File: src/rtl/session_timer_ctrl_if.sv
// ============================================================================
// Module : session_timer_ctrl_if
// Brief  : Coin/mode/pause/cancel inputs and BCD display outputs of the
//          session timer controller.
// Rev    : 1.0  initial release
// ============================================================================
`default_nettype none

interface session_timer_ctrl_if;
  logic       Coin;
  logic [3:0] Mode;
  logic       Pause;
  logic       Cancel;
  logic [3:0] S_Min;
  logic [3:0] S_Ten;
  logic [3:0] S_One;
  logic       Active;
  logic       Done;
  logic       Reject;

  modport master (
    output Coin, Mode, Pause, Cancel,
    input  S_Min, S_Ten, S_One, Active, Done, Reject
  );

  modport slave (
    input  Coin, Mode, Pause, Cancel,
    output S_Min, S_Ten, S_One, Active, Done, Reject
  );
endinterface

`default_nettype wire

File: src/rtl/session_timer_ctrl.sv
// ============================================================================
// Module : session_timer_ctrl
// Brief  : Session FSM, one-second prescaler and BCD M:SS countdown.
// Rev    : 1.0  initial release
// ============================================================================
`default_nettype none

module session_timer_ctrl #(
  parameter int TICK_DIV = 50000000
) (
  input  logic                 Clk,
  input  logic                 nReset,
  session_timer_ctrl_if.slave  bus
);

  localparam int PW = $clog2(TICK_DIV);
  localparam logic [PW-1:0] c_tickMax = PW'(TICK_DIV - 1);
  localparam logic [PW-1:0] c_prescOne = PW'(1);

  typedef enum logic [1:0] {
    IDLE    = 2'd0,
    RUNNING = 2'd1,
    PAUSED  = 2'd2
  } stateT;

  stateT         r_state, w_nxtState;
  logic [3:0]    r_min, r_ten, r_one;
  logic [3:0]    w_nxtMin, w_nxtTen, w_nxtOne;
  logic [3:0]    w_decMin, w_decTen, w_decOne;
  logic [PW-1:0] r_presc, w_nxtPresc;
  logic          r_coinD, r_done, r_reject;
  logic          w_nxtDone, w_nxtReject, w_tick, w_coinEv;

  assign w_coinEv = bus.Coin & ~r_coinD;

  // Coin edge register resets high so a coin held through reset is not an edge.
  always_ff @(posedge Clk or negedge nReset) begin
    if (!nReset) begin
      r_state  <= IDLE;
      r_min    <= 4'd0;
      r_ten    <= 4'd0;
      r_one    <= 4'd0;
      r_presc  <= '0;
      r_coinD  <= 1'b1;
      r_done   <= 1'b0;
      r_reject <= 1'b0;
    end else begin
      r_state  <= w_nxtState;
      r_min    <= w_nxtMin;
      r_ten    <= w_nxtTen;
      r_one    <= w_nxtOne;
      r_presc  <= w_nxtPresc;
      r_coinD  <= bus.Coin;
      r_done   <= w_nxtDone;
      r_reject <= w_nxtReject;
    end
  end

  always_comb begin
    w_nxtState  = r_state;
    w_nxtMin    = r_min;
    w_nxtTen    = r_ten;
    w_nxtOne    = r_one;
    w_nxtPresc  = r_presc;
    w_nxtDone   = 1'b0;
    w_nxtReject = 1'b0;
    w_tick      = 1'b0;
    w_decMin    = r_min;
    w_decTen    = r_ten;
    w_decOne    = r_one;

    case (r_state)
      IDLE: begin
        if (w_coinEv) begin
          w_nxtPresc = '0;
          case (bus.Mode)
            4'd1: begin w_nxtMin = 4'd1; w_nxtTen = 4'd5; w_nxtOne = 4'd9; w_nxtState = RUNNING; end
            4'd2: begin w_nxtMin = 4'd4; w_nxtTen = 4'd5; w_nxtOne = 4'd9; w_nxtState = RUNNING; end
            4'd3: begin w_nxtMin = 4'd9; w_nxtTen = 4'd5; w_nxtOne = 4'd9; w_nxtState = RUNNING; end
            default: w_nxtReject = 1'b1;
          endcase
        end
      end

      RUNNING, PAUSED: begin
        if (bus.Cancel) begin
          w_nxtState = IDLE;
          w_nxtMin   = 4'd0;
          w_nxtTen   = 4'd0;
          w_nxtOne   = 4'd0;
          w_nxtPresc = '0;
        end else begin
          // The prescaler only advances while running and not being paused.
          if (r_state == RUNNING && !bus.Pause) begin
            if (r_presc == c_tickMax) begin
              w_nxtPresc = '0;
              w_tick     = 1'b1;
            end else begin
              w_nxtPresc = r_presc + c_prescOne;
            end
          end

          if (w_tick) begin
            if (r_one == 4'd0) begin
              w_decOne = 4'd9;
              if (r_ten == 4'd0) begin
                w_decTen = 4'd5;
                w_decMin = r_min - 4'd1;
              end else begin
                w_decTen = r_ten - 4'd1;
              end
            end else begin
              w_decOne = r_one - 4'd1;
            end
          end

          w_nxtMin = w_decMin;
          w_nxtTen = w_decTen;
          w_nxtOne = w_decOne;

          // Extra minute is applied after the decrement of the same cycle.
          if (w_coinEv) begin
            if (w_decMin < 4'd9) begin
              w_nxtMin = w_decMin + 4'd1;
            end else begin
              w_nxtMin = 4'd9;
              w_nxtTen = 4'd5;
              w_nxtOne = 4'd9;
            end
          end

          if (w_tick && !w_coinEv && w_decMin == 4'd0 && w_decTen == 4'd0 && w_decOne == 4'd0) begin
            w_nxtState = IDLE;
            w_nxtDone  = 1'b1;
          end else begin
            w_nxtState = bus.Pause ? PAUSED : RUNNING;
          end
        end
      end

      default: begin
        w_nxtState = IDLE;
        w_nxtMin   = 4'd0;
        w_nxtTen   = 4'd0;
        w_nxtOne   = 4'd0;
        w_nxtPresc = '0;
      end
    endcase
  end

  assign bus.S_Min  = r_min;
  assign bus.S_Ten  = r_ten;
  assign bus.S_One  = r_one;
  assign bus.Active = (r_state == RUNNING) || (r_state == PAUSED);
  assign bus.Done   = r_done;
  assign bus.Reject = r_reject;

endmodule

`default_nettype wire

File: src/flat_wrapper.sv
// flat-port wrapper written by rule: the top's interface ports become plain ports
module session_timer_ctrl_flat 
#(
  parameter int TICK_DIV = 50000000
)
  (Clk, nReset, bus_Coin, bus_Mode, bus_Pause, bus_Cancel, bus_S_Min, bus_S_Ten, bus_S_One, bus_Active, bus_Done, bus_Reject);
  session_timer_ctrl_if bus_i ();
  input  logic Clk;
  input  logic nReset;
  input wire logic [$bits(bus_i.Coin)-1:0] bus_Coin;
  input wire logic [$bits(bus_i.Mode)-1:0] bus_Mode;
  input wire logic [$bits(bus_i.Pause)-1:0] bus_Pause;
  input wire logic [$bits(bus_i.Cancel)-1:0] bus_Cancel;
  output wire logic [$bits(bus_i.S_Min)-1:0] bus_S_Min;
  output wire logic [$bits(bus_i.S_Ten)-1:0] bus_S_Ten;
  output wire logic [$bits(bus_i.S_One)-1:0] bus_S_One;
  output wire logic [$bits(bus_i.Active)-1:0] bus_Active;
  output wire logic [$bits(bus_i.Done)-1:0] bus_Done;
  output wire logic [$bits(bus_i.Reject)-1:0] bus_Reject;
  assign bus_i.Coin = bus_Coin;
  assign bus_i.Mode = bus_Mode;
  assign bus_i.Pause = bus_Pause;
  assign bus_i.Cancel = bus_Cancel;
  assign bus_S_Min = bus_i.S_Min;
  assign bus_S_Ten = bus_i.S_Ten;
  assign bus_S_One = bus_i.S_One;
  assign bus_Active = bus_i.Active;
  assign bus_Done = bus_i.Done;
  assign bus_Reject = bus_i.Reject;
  session_timer_ctrl #(.TICK_DIV(TICK_DIV)) u_core (.Clk(Clk), .nReset(nReset), .bus(bus_i));
endmodule
File: config.mk
export PLATFORM = ihp-sg13g2
export DESIGN_NAME = session_timer_ctrl_flat
export DESIGN_NICKNAME = d
export VERILOG_FILES = /design/src/rtl/session_timer_ctrl_if.sv /design/src/rtl/session_timer_ctrl.sv /design/src/flat_wrapper.sv
export SDC_FILE = /design/constraint.sdc
export NUM_CORES = 1
export LEC_CHECK = 0
export BUFFER_PORTS_ARGS = -buffer_cell sg13g2_buf_4
export CORE_ASPECT_RATIO = 0.75
export CORE_MARGIN = 20
export CORE_UTILIZATION = 35
export CTS_CLUSTER_DIAMETER = 100
export DETAILED_ROUTE_END_ITERATION = 10
export GPL_TIMING_DRIVEN = 1
export PLACE_DENSITY = 0.57
export SLEW_MARGIN = 20
export SYNTH_ARGS = -nofsm -noshare
export SYNTH_HDL_FRONTEND = slang
export SYNTH_SLANG_ARGS = --single-unit
File: constraint.sdc
create_clock -name Clk -period 2.1 [get_ports Clk]
set_input_delay 0.21 -clock Clk [delete_from_list [all_inputs] [get_ports Clk]]
set_output_delay 0.21 -clock Clk [all_outputs]
set_load 0.02 [all_outputs]
=== Word-level counts from Yosys, hierarchy flattened ===
Cells that the tools add are included.

* Output and inout port bits: 15
* Register bits: 43

* Bitwise operators: 2
* Multiplexer cells: 53
* $add $sub $neg: 5
* Equality and inequality tests: 10
* Magnitude comparators: 1
* Reductions and logical operators: 19

{| class="wikitable"
|+ Operators with widths
! operator !! number
|-
| 4-bit 2-to-1 mux || 28
|-
| 26-bit 2-to-1 mux || 4
|-
| 26-bit case mux with 2 select lines || 1
|-
| 26-bit by 1-bit adder with 26-bit output (second input constant) || 1
|-
| 26-bit == test (second input constant) || 1
|-
| 4-bit case mux with 2 select lines || 3
|-
| 4-bit logical NOT || 5
|-
| 4-bit case mux with 3 select lines || 1
|-
| 4-bit by 1-bit subtractor with 4-bit output (second input constant) || 3
|-
| 1-bit 2-to-1 mux || 10
|-
| 2-bit 2-to-1 mux || 5
|-
| 4-bit by 2-bit == test with 1-bit output (second input constant) || 2
|-
| 2-bit AND reduction || 3
|-
| 1-bit logical AND || 5
|-
| 4-bit by 1-bit adder with 4-bit output (second input constant) || 1
|-
| 4-bit by 1-bit == test with 1-bit output (second input constant) || 1
|-
| 4-bit less-than comparator (second input constant) || 1
|-
| 4-bit inequality test (second input constant) || 1
|-
| 2-bit case mux with 2 select lines || 1
|-
| 3-bit by 2-bit inequality test with 1-bit output (second input constant) || 1
|-
| 3-bit OR reduction || 1
|-
| 2-bit by 1-bit == test with 1-bit output (second input constant) || 1
|-
| 2-bit == test (second input constant) || 1
|-
| 1-bit logical NOT || 2
|-
| other kinds (7) || 7
|}

=== Logic depth before layout (Yosys ltp) ===
Gate-level depths: netlist of run 1.

* Depth in word-level cells: 15
* Depth in mapped cells: 9
* Mapped depth without buffers: 7

=== Worst setup path after synthesis of run 1 ===
OpenSTA, ideal clock, no wires.

* Path type: register to register
* From: register u_core.r_one[1] (netlist: u_core.bus.S_One[1])
* To: register u_core.r_one[2] (netlist: u_core.bus.S_One[2])
* Cell stages (with the launch flop): 8
* Buffers on the path: 0
* Arrival time: 1602 ps
* Setup slack: 381 ps
* Data required time: 1982 ps
* Setup time: 118 ps
* Cells stage by stage: dfrbpq_1 nor4_2 nand4_1 nor4_2 mux2_2 or2_2 nor4_1 a21o_1

* Cells in the longest elaborated chain, start to end: 10
* Elaborated cells between the ends (all ways): 15

{| class="wikitable"
|+ RTL lines
! item !! line !! text
|-
| start: declaration || session_timer_ctrl.sv:27 || <nowiki>logic [3:0] r_min, r_ten, r_one;</nowiki>
|-
| start signal: assignment || session_timer_ctrl.sv:51 || <nowiki>r_one <= w_nxtOne;</nowiki>
|-
| 4-bit logical NOT || session_timer_ctrl.sv:104 || <nowiki>if (r_one == 4'd0) begin</nowiki>
|-
| 4-bit 2-to-1 mux || session_timer_ctrl.sv:104 ||
|-
| 4-bit 2-to-1 mux || session_timer_ctrl.sv:103 || <nowiki>if (w_tick) begin</nowiki>
|-
| 4-bit 2-to-1 mux || session_timer_ctrl.sv:86 || <nowiki>if (bus.Cancel) begin</nowiki>
|-
| 4-bit 2-to-1 mux || session_timer_ctrl.sv:72 || <nowiki>case (r_state)</nowiki>
|-
| 4-bit less-than comparator || session_timer_ctrl.sv:123 || <nowiki>if (w_decMin < 4'd9) begin</nowiki>
|-
| 4-bit 2-to-1 mux || session_timer_ctrl.sv:123 ||
|-
| 4-bit 2-to-1 mux (*) || session_timer_ctrl.sv:122 || <nowiki>if (w_coinEv) begin</nowiki>
|-
| 4-bit 2-to-1 mux (*) || session_timer_ctrl.sv:86 ||
|-
| 4-bit case mux with 2 select lines (*) || session_timer_ctrl.sv:72 ||
|}

Mark *: on every way between the ends. The rest lies on a longest branch, timed or not. The select of a mux whose other input is x is not followed.
A chain may end at the register's enable or synchronous reset.

=== Worst setup path in the final report of run 1 ===
Ends and elaborated chain as after synthesis.

==> results.md, run 1 <==
- Run status: finished clean
- Hold Crit Depth: 2
- Post-synth cell types: 35
- Area of the multi-input gates: 0.00248 mm^2
- ANT nets after route: 0
- RSZ-0062 raised after global routing: no
- Hpwl dp: 7460 um
- CTS Hold Bufs: 0
- Max Fanout on Critical Path: 8
- DP Area: 0.00513 mm^2
- Worst setup EP type: flop
- Hold/Removal Path Class: input pin to flop
- Die ar.: 0.0246 mm^2
- Clock Path Buffers: 2
- Crit start category: flop
- Vias in the first global route: 2,491
- Leak: 477 nW
- Nets@finish: 365
- Fin Clk Skew: 0.00336 ns
- R2R depth: 7
- Post-CTS Setup Bufs: 0
- Worst EP arrival: 1.87 ns
- Commonest cells after routing, fill and taps aside: dfrbpq_1 (43), o21ai_1 (35), nor2_1 (34)
- Tightest Pin Transition: 0.378 ns
- Worst-path clk slew: 0.05 ns
- Vias per cell: 6.48
- Peak supply drop: 2.52 mV
- CP Class: flop to flop
- Cells after DPL: 345
- Seq/Total Area, Yosys: 44.4%
- Max-fanout violation count: 0
- Die height: 141 um
- Reg area: 0.00211 mm^2
- Drt wl/cell: 26.6 um
- Most common cell after layout, fill and taps aside: dfrbpq_1
- Chip Width: 174 um
- Fill cells: 810
- Routed WL: 9560 um
- Synthesized flop and latch total: 43
- Mean area per synthesized cell: 15.1 um^2
- Setup_tns: 0 ns
- Starting Density: 37.5%
- Clock root buffer: buf_4
- Num ports: 24
- Reg-to-reg startpoint: u_core.bus.S_One[1]$_DFFE_PN0P_
- Worst Path Required: 2.22 ns
- Metal4 WL: 110 um
- Ant diodes: 0
- Worst-Skew Late Latency: 0.24 ns
- TritonCTS clock tree: built
- Final Hold Viols: 0
- Worst r2r dst: u_core.bus.S_One[2]$_DFFE_PN0P_
- Min-Delay Endpoint: u_core.r_coinD$_DFF_PN1_
- Design area: 0.00528 mm^2
- Mapped Nets: 324
- Clock sinks: 43
- Reg2Reg Setup Slack: 0.35 ns
- Layout cell share with drive strength beyond 1: 12.3%
- Maxcap violations: 0
- Worst Setup SP: u_core.bus.S_One[1]$_DFFE_PN0P_
- Remaining DRCs: 0
- Endpoints failing setup: 0
- Total track usage: 5.46%
- Yosys warning count: 1
- # rows: 25
- Pins Over Slew Limit: 0
- Max Fclk: 572 MHz
- 1st-iter DRT viols: 132
- Worst hold path startpoint: bus_Coin
- Top FF cell, synth: dfrbpq_1
- First-pass GRT wire length: 15,300 um
- Final std cells w/o fill: 359
- Final worst path period need: 1.75 ns
- Final Power: 0.00229 W
- Largest net degree at the start of global routing: 9
- Clock buffer count from CTS: 9
- Pre-antenna DRT Iters: 4
- Wire length on Metal2: 4270 um
- CTS resizes: 0
- Initial antenna violation count: 0
- Cell area power density: 433 mW/mm^2
- Synthesized area: 0.00474 mm^2
- Number of tapcells: 0
- Core box area: 0.0127 mm^2
- Layout area overhead: 11.4%
- Synth Instances: 315
- CTS H-tree lvls: 3
- IO buf count: 23
- Tcrit/Tclk final: 83.2%
- Grt total ovfl: 0
- Via count: 2,328
- Metal3 wire length: 5180 um
- Relative slew slack: 84.9%
- RePlAce Congestion: 0.490
-- critical path: stages, from the launching register on --
cell and delay [ns]:
dfrbpq_1 0.26, nor4_2 0.15, nand4_1 0.27, nor4_2 0.24
mux2_2 0.27, or2_2 0.18, nor4_1 0.16, a21o_1 0.10
-- final cells by class --
cell class,count,share of cell area [%]
Sequential cell,43,39.9
Multi-Input combinational cell,246,46.9
Clock inverter,5,0.515
Timing Repair Buffer,38,8.38
Inverter,18,1.89
Clock buffer,9,2.47
-- metrics by stage --
stage                     setup slack [ns]  hold WS (ns)  util (%)
after floorplan                      0.381         0.261         -
after global placement               0.385         0.285      40.5
after detailed placement             0.390         0.290      40.5
after CTS                            0.364        0.0858      41.7
after global routing                 0.247        0.0716      41.7
final                                0.352        0.0987      41.7
-- cell families (layout without fill, tap and decap cells) --
| family | Yosys count | count (layout) | share of synthesized area, % |
|---|---|---|---|
| AO/OA/AOI/OAI | 58 | 58 | 12.1 |
| XOR/XNOR | 15 | 15 | 4.59 |
| buffers and inverters | 26 | 70 | 3.40 |
| flip-flops | 43 | 43 | 44.4 |
| multiplexers | 4 | 4 | 1.61 |
| AND/OR/NAND/NOR | 169 | 169 | 33.9 |
-- metal layers --
metal | share of wire [%] | global-route usage, % | vias up
Metal1 | - | - | 1233
Metal2 | 45 | 11.2 | 1064
Metal3 | 54 | 10.6 | 31
Metal4 | 1.2 | 0 | 0
Metal5 | 0 | 0 | -
-- worst max path at each step --
stage | to | cells after the start
final | u_core.bus.S_One[2]$_DFFE_PN0P_ | 7
after global routing | u_core.bus.S_Ten[1]$_DFFE_PN0P_ | 7
after CTS | u_core.bus.S_Ten[1]$_DFFE_PN0P_ | 7
after detailed placement | u_core.bus.S_Ten[1]$_DFFE_PN0P_ | 7
after global placement | u_core.bus.S_One[2]$_DFFE_PN0P_ | 7
after floorplan | u_core.bus.S_One[2]$_DFFE_PN0P_ | 7
-- where the power goes --
| group | switching, W | internal (W) | total, W |
|---|---|---|---|
| Clock | 0.000199 | 0.000165 | 0.000365 |
| Combinational | 0.000397 | 0.000231 | 0.000628 |
| Sequential | 0.0000733 | 0.00122 | 0.00130 |
| Total | 0.000670 | 0.00162 | 0.00229 |
-- Yosys cell counts (2+ instances only) --
master,instances,area [um^2]
dfrbpq_1,43,2110
o21ai_1,35,318
nor2_1,34,247
nand2_1,32,232
nand3_1,21,191
inv_1,17,92.5
nand4_1,16,174
nor3_1,10,90.7
a21o_1,9,114
xor2_1,9,131
a21oi_1,7,63.5
and2_1,7,63.5
nor2b_1,7,63.5
a22oi_1,6,65.1
and3_1,6,76.2
buf_1,6,43.5
nor4_1,6,65.3
xnor2_1,6,87.1
and4_1,5,72.6
or3_1,5,63.5
nand3b_1,4,50.8
or2_1,4,36.3
nor4_2,3,65.3
buf_2,2,18.1
mux2_1,2,36.3
mux2_2,2,39.9
or2_2,2,21.8
or4_1,2,29.0
-- registers in the layout (all words and copies together), names as in the netlist --
signal / count
u_core.bus.S_Ten: 4
u_core.r_coinD: 1
u_core.bus.S_Min: 4
u_core.bus.S_One: 4
u_core.bus.Done: 1
u_core.bus.Reject: 1
u_core.r_presc: 26
u_core.r_state: 2
Power figures use the tool's default switching activity.
==> inputs of run 2 (changes only) <==
- clock period: 2.1 -> 1.8 ns (I/O delays scaled with it)
==> results.md, run 2 (synthesis gave the netlist of run 1 again) <==
- Cell area power density: 502 mW/mm^2
- Max Fanout on Critical Path: 8
- Worst-Skew Late Latency: 0.24 ns
- Initial antenna violation count: 0
- TritonCTS clock tree: built
- Grt total ovfl: 0
- ANT nets after route: 0
- Cells after DPL: 357
- Starting Density: 37.5%
- Max Fclk: 591 MHz
- CP Class: flop to flop
- Worst EP arrival: 1.81 ns
- Vias per cell: 6.51
- Family with the most delay on the worst path: simple AND/OR/NAND/NOR gates
- Logic pwr share: 28.4%
- Crit start category: flop
- Pre-antenna DRT Iters: 4
- Clock root buffer: buf_4
- First-pass GRT wire length: 15,700 um
- Clock power frac: 15.7%
- Place WS: 0.151 ns
- RSZ-0062 raised after global routing: no
- Peak supply drop: 2.90 mV
- Die ar.: 0.0246 mm^2
- Remaining DRCs: 0
- Hpwl dp: 7680 um
- IO buf count: 23
- Max-fanout violation count: 0
- Util after Layout: 42.5%
- Worst Setup SP: u_core.r_presc[8]$_DFFE_PN0P_
- Final std cells w/o fill: 371
- Post-CTS Setup Bufs: 0
- Final Hold Viols: 0
- Worst path slowest cell: mux2_2
- Worst hold path startpoint: bus_Coin
- CTS H-tree lvls: 3
- Setup slack after layout: 0.109 ns
- Relative slew slack: 84.3%
- Final worst path period need: 1.69 ns
- Most frequent cell on the critical path: nor4_1
- CP Buf/Inv Count: 0
- NetSw: 0.000797 W
- Layout cell share with drive strength beyond 1: 12.1%
- Reg-to-reg startpoint: u_core.r_presc[8]$_DFFE_PN0P_
- Routed WL: 9780 um
- Most common cell after layout, fill and taps aside: dfrbpq_1
- Setup_tns: 0 ns
- Ant diodes: 0
- Fin Clk Skew: 0.00574 ns
- Leak: 476 nW
- Tightest Pin Transition: 0.395 ns
- Die height: 141 um
- # rows: 25
- Endpoints failing setup: 0
- Num ports: 24
- Drt wl/cell: 26.4 um
- Reg2Reg Setup Slack: 0.11 ns
- Top reg by flops: u_core.r_presc
- Clock Path Buffers: 2
- Total track usage: 5.64%
- Crit-path cells: nor4_1, nand3_1, nor4_2, mux2_2, or2_2, nor4_1, mux2_1
- Run status: finished clean
- Pins Over Slew Limit: 0
- Worst setup EP type: flop
- Worst-path clk slew: 0.05 ns
- Via count: 2,414
- Commonest cells after routing, fill and taps aside: dfrbpq_1 (43), o21ai_1 (35), nor2_1 (34)
- Largest net degree at the start of global routing: 9
- Hold/Removal Path Class: input pin to flop
- Vias in the first global route: 2,543
- Core box area: 0.0127 mm^2
- Critical Path Max Stage Delay: 0.26 ns
- RePlAce Congestion: 0.493
- Worst Path Required: 1.92 ns
- Reg power frac: 55.9%
- Maxcap violations: 0
- Layout area overhead: 13.2%
- Tcrit/Tclk final: 93.9%
- Clock sinks: 43
- Clock buffer count from CTS: 9
- P_int: 0.00190 W
- 1st-iter DRT viols: 141
- Chip Width: 174 um
- Nets@finish: 377
- Switching Share: 29.6%
- Max reg flops: 26
- Number of tapcells: 0
==> run 2: what timing repair did <==
| item | CTS | global route |
|---|---|---|
| gates resized for setup | 0 | 1 |
| setup endpoints to repair | 0 | 1 |
| endpoints found under the hold margin | 0 | 0 |
| hold buffers | 0 | 0 |
==> run 2: final cells by class <==
type                    count  area [um^2]
clock buffers               9          131
clock inverters             5         27.2
fillers                   781         7280
flip-flops and latches     43         2110
repair buffers             50          530
inverters                  18         99.8
multi-input cells         246         2480
==> run 2: layer usage <==
metal	vias to the layer above	GRT usage, %	wire length, um
Metal5	-	0	0
Metal4	0	0	153
Metal3	30	11.0	5240
Metal2	1121	11.5	4380
Metal1	1263	-	-
==> run 2: per-stage QoR <==
step | cell area, um^2 | total power, W | hold slack, ns
final | 5370 | 0.00270 | 0.0647
after global placement | 5210 | 0.00229 | 0.290
after global routing | 5370 | 0.00284 | 0.0300
after detailed placement | 5210 | 0.00229 | 0.290
after floorplan | 4740 | 0.00198 | 0.231
after CTS | 5370 | 0.00271 | 0.0477
==> run 2: worst paths after layout <==
kind,to,cells after the start
min in group asynchronous,u_core.r_presc[7]$_DFFE_PN0P_,1
worst max-delay path,u_core.bus.S_Ten[1]$_DFFE_PN0P_,7
max in group asynchronous,u_core.r_presc[23]$_DFFE_PN0P_,3
worst min-delay path,u_core.r_coinD$_DFF_PN1_,2
worst min register to register,u_core.bus.S_Ten[3]$_DFFE_PN0P_,1
worst max register to register,u_core.bus.S_Ten[1]$_DFFE_PN0P_,7
==> run 2: power by group through the flow <==
stage / clock (W) / sequential, W / combinational, W
global placement: 0 / 0.00152 / 0.000765
finish: 0.000423 / 0.00151 / 0.000766
floorplan: 0 / 0.00155 / 0.000427
CTS: 0.000438 / 0.00151 / 0.000768
detailed placement: 0 / 0.00153 / 0.000762
global route: 0.000476 / 0.00151 / 0.000846
==> inputs of run 3 (changes only) <==
- CELL_PAD_IN_SITES_DETAIL_PLACEMENT: not set -> 0
- CELL_PAD_IN_SITES_GLOBAL_PLACEMENT: not set -> 1
- PLACE_DENSITY: 0.57 -> 0.68
==> results.md, run 3 (synthesis gave the netlist of run 1 again) <==
- Final worst path period need: 1.66 ns
- Worst EP arrival: 1.77 ns
- Relative slew slack: 82.9%
- 1st-iter DRT viols: 162
- Endpoints failing setup: 0
- Total track usage: 5.69%
- Clock sinks: 43
- First-pass GRT wire length: 15,900 um
- Vias in the first global route: 2,557
- Starting Density: 37.5%
- Clock Path Buffers: 2
- Hold Crit Depth: 2
- Setup_tns: 0 ns
- CP Class: flop to flop
- RePlAce Congestion: 0.500
- ANT nets after route: 0
- Util after Layout: 43.0%
- Pre-antenna DRT Iters: 4
- Max Fanout on Critical Path: 8
- Worst hold path startpoint: bus_Coin
- TritonCTS clock tree: built
- Max-fanout violation count: 0
- CTS H-tree lvls: 3
- Final Hold Viols: 0
- Cell area power density: 497 mW/mm^2
- RSZ-0062 raised after global routing: no
- Initial antenna violation count: 0
- Chip Width: 174 um
- Commonest cells after routing, fill and taps aside: dfrbpq_1 (43), o21ai_1 (35), nor2_1 (34)
- # rows: 25
- Grt total ovfl: 0
- Worst-Skew Late Latency: 0.23 ns
- Fin Clk Skew: 0.00623 ns
- Tightest Pin Transition: 0.429 ns
- CTS Hold Bufs: 0
- Hold/Removal Path Class: input pin to flop
- Min-Delay Endpoint: u_core.r_coinD$_DFF_PN1_
- Die height: 141 um
- Crit start category: flop
- Nets@finish: 383
- Top reg by flops: u_core.r_presc
- Num ports: 24
- Largest net degree at the start of global routing: 9
- Die ar.: 0.0246 mm^2
- Pins Over Slew Limit: 0
- Remaining DRCs: 0
- Clock buffer count from CTS: 9
- Run status: finished clean
- Number of tapcells: 0
- Max Fclk: 603 MHz
- Routed WL: 10,100 um
- Leak: 470 nW
- DP Area: 0.00522 mm^2
- Max reg flops: 26
- Clock root buffer: buf_4
- Reg2Reg Setup Slack: 0.14 ns
- Reg-to-reg startpoint: u_core.r_presc[20]$_DFFE_PN0P_
- Layout area overhead: 14.6%
- Worst-path clk slew: 0.05 ns
- Via count: 2,417
- Design area: 0.00544 mm^2
- Most common cell after layout, fill and taps aside: dfrbpq_1
- Vias per cell: 6.41
- Worst Path Required: 1.92 ns
- Peak supply drop: 9.75 mV
- Layout cell share with drive strength beyond 1: 13.0%
- Tcrit/Tclk final: 92.1%
- Worst setup EP type: flop
- R2R depth: 7
- Hpwl dp: 7680 um
- Drt wl/cell: 26.7 um
- Worst r2r dst: u_core.bus.S_One[2]$_DFFE_PN0P_
- Core box area: 0.0127 mm^2
- Ant diodes: 0
- Maxcap violations: 0
- IO buf count: 23
-- run 3: worst max path at each step --
stage | start | end | slack, ns
4_1_cts | u_core.bus.S_One[0]$_DFFE_PN0P_ | u_core.bus.S_Ten[1]$_DFFE_PN0P_ | 0.03
3_5_place_dp | u_core.bus.S_One[0]$_DFFE_PN0P_ | u_core.bus.S_Ten[1]$_DFFE_PN0P_ | 0.03
3_3_place_gp | u_core.bus.S_One[0]$_DFFE_PN0P_ | u_core.bus.S_One[2]$_DFFE_PN0P_ | 0.08
2_1_floorplan | u_core.bus.S_One[1]$_DFFE_PN0P_ | u_core.bus.S_One[2]$_DFFE_PN0P_ | 0.08
6_report | u_core.r_presc[20]$_DFFE_PN0P_ | u_core.bus.S_One[2]$_DFFE_PN0P_ | 0.14
5_1_grt | u_core.r_presc[2]$_DFFE_PN0P_ | u_core.r_presc[23]$_DFFE_PN0P_ | 0.02
-- run 3: routing by layer --
metal | global-route usage [%] | routed length (um)
Metal2 | 11.4 | 4460
Metal3 | 11.3 | 5500
Metal5 | 0 | 3
Metal4 | 0 | 87
-- run 3: cell type report --
cell class,instances,area (um^2)
repair buffers,56,586
clock buffers,9,131
clock inverters,5,27.2
flip-flops and latches,43,2110
fillers,799,7220
multi-input cells,246,2490
inverters,18,99.8
-- run 3: worst max-delay path: stages, from the launching register on --
cell and delay (ns):
dfrbpq_1 0.26, and4_1 0.24, nand3_1 0.16, nor4_2 0.20
mux2_2 0.23, or2_2 0.17, nor4_1 0.17, a21o_1 0.10
-- run 3: power by group --
group | internal, W | switching (W) | total, W
registers | 0.00143 | 0.0000869 | 0.00151
logic | 0.000281 | 0.000485 | 0.000766
clock network | 0.000192 | 0.000229 | 0.000421
-- run 3: metrics by stage --
step	cells	total power, W	setup WS (ns)	hold WS [ns]
2_1_floorplan	315	0.00198	0.0807	0.231
3_3_place_gp	358	0.00231	0.0760	0.285
3_5_place_dp	358	0.00230	0.0303	0.297
4_1_cts	374	0.00272	0.0344	0.0583
5_1_grt	377	0.00284	0.0200	0.0425
6_report	377	0.00270	0.143	0.0694
-- run 3: timing repair --
item	in CTS	in global routing
setup buffers	2	3
setup endpoints to repair	1	3
pin swaps	1	1
resized for setup	0	1
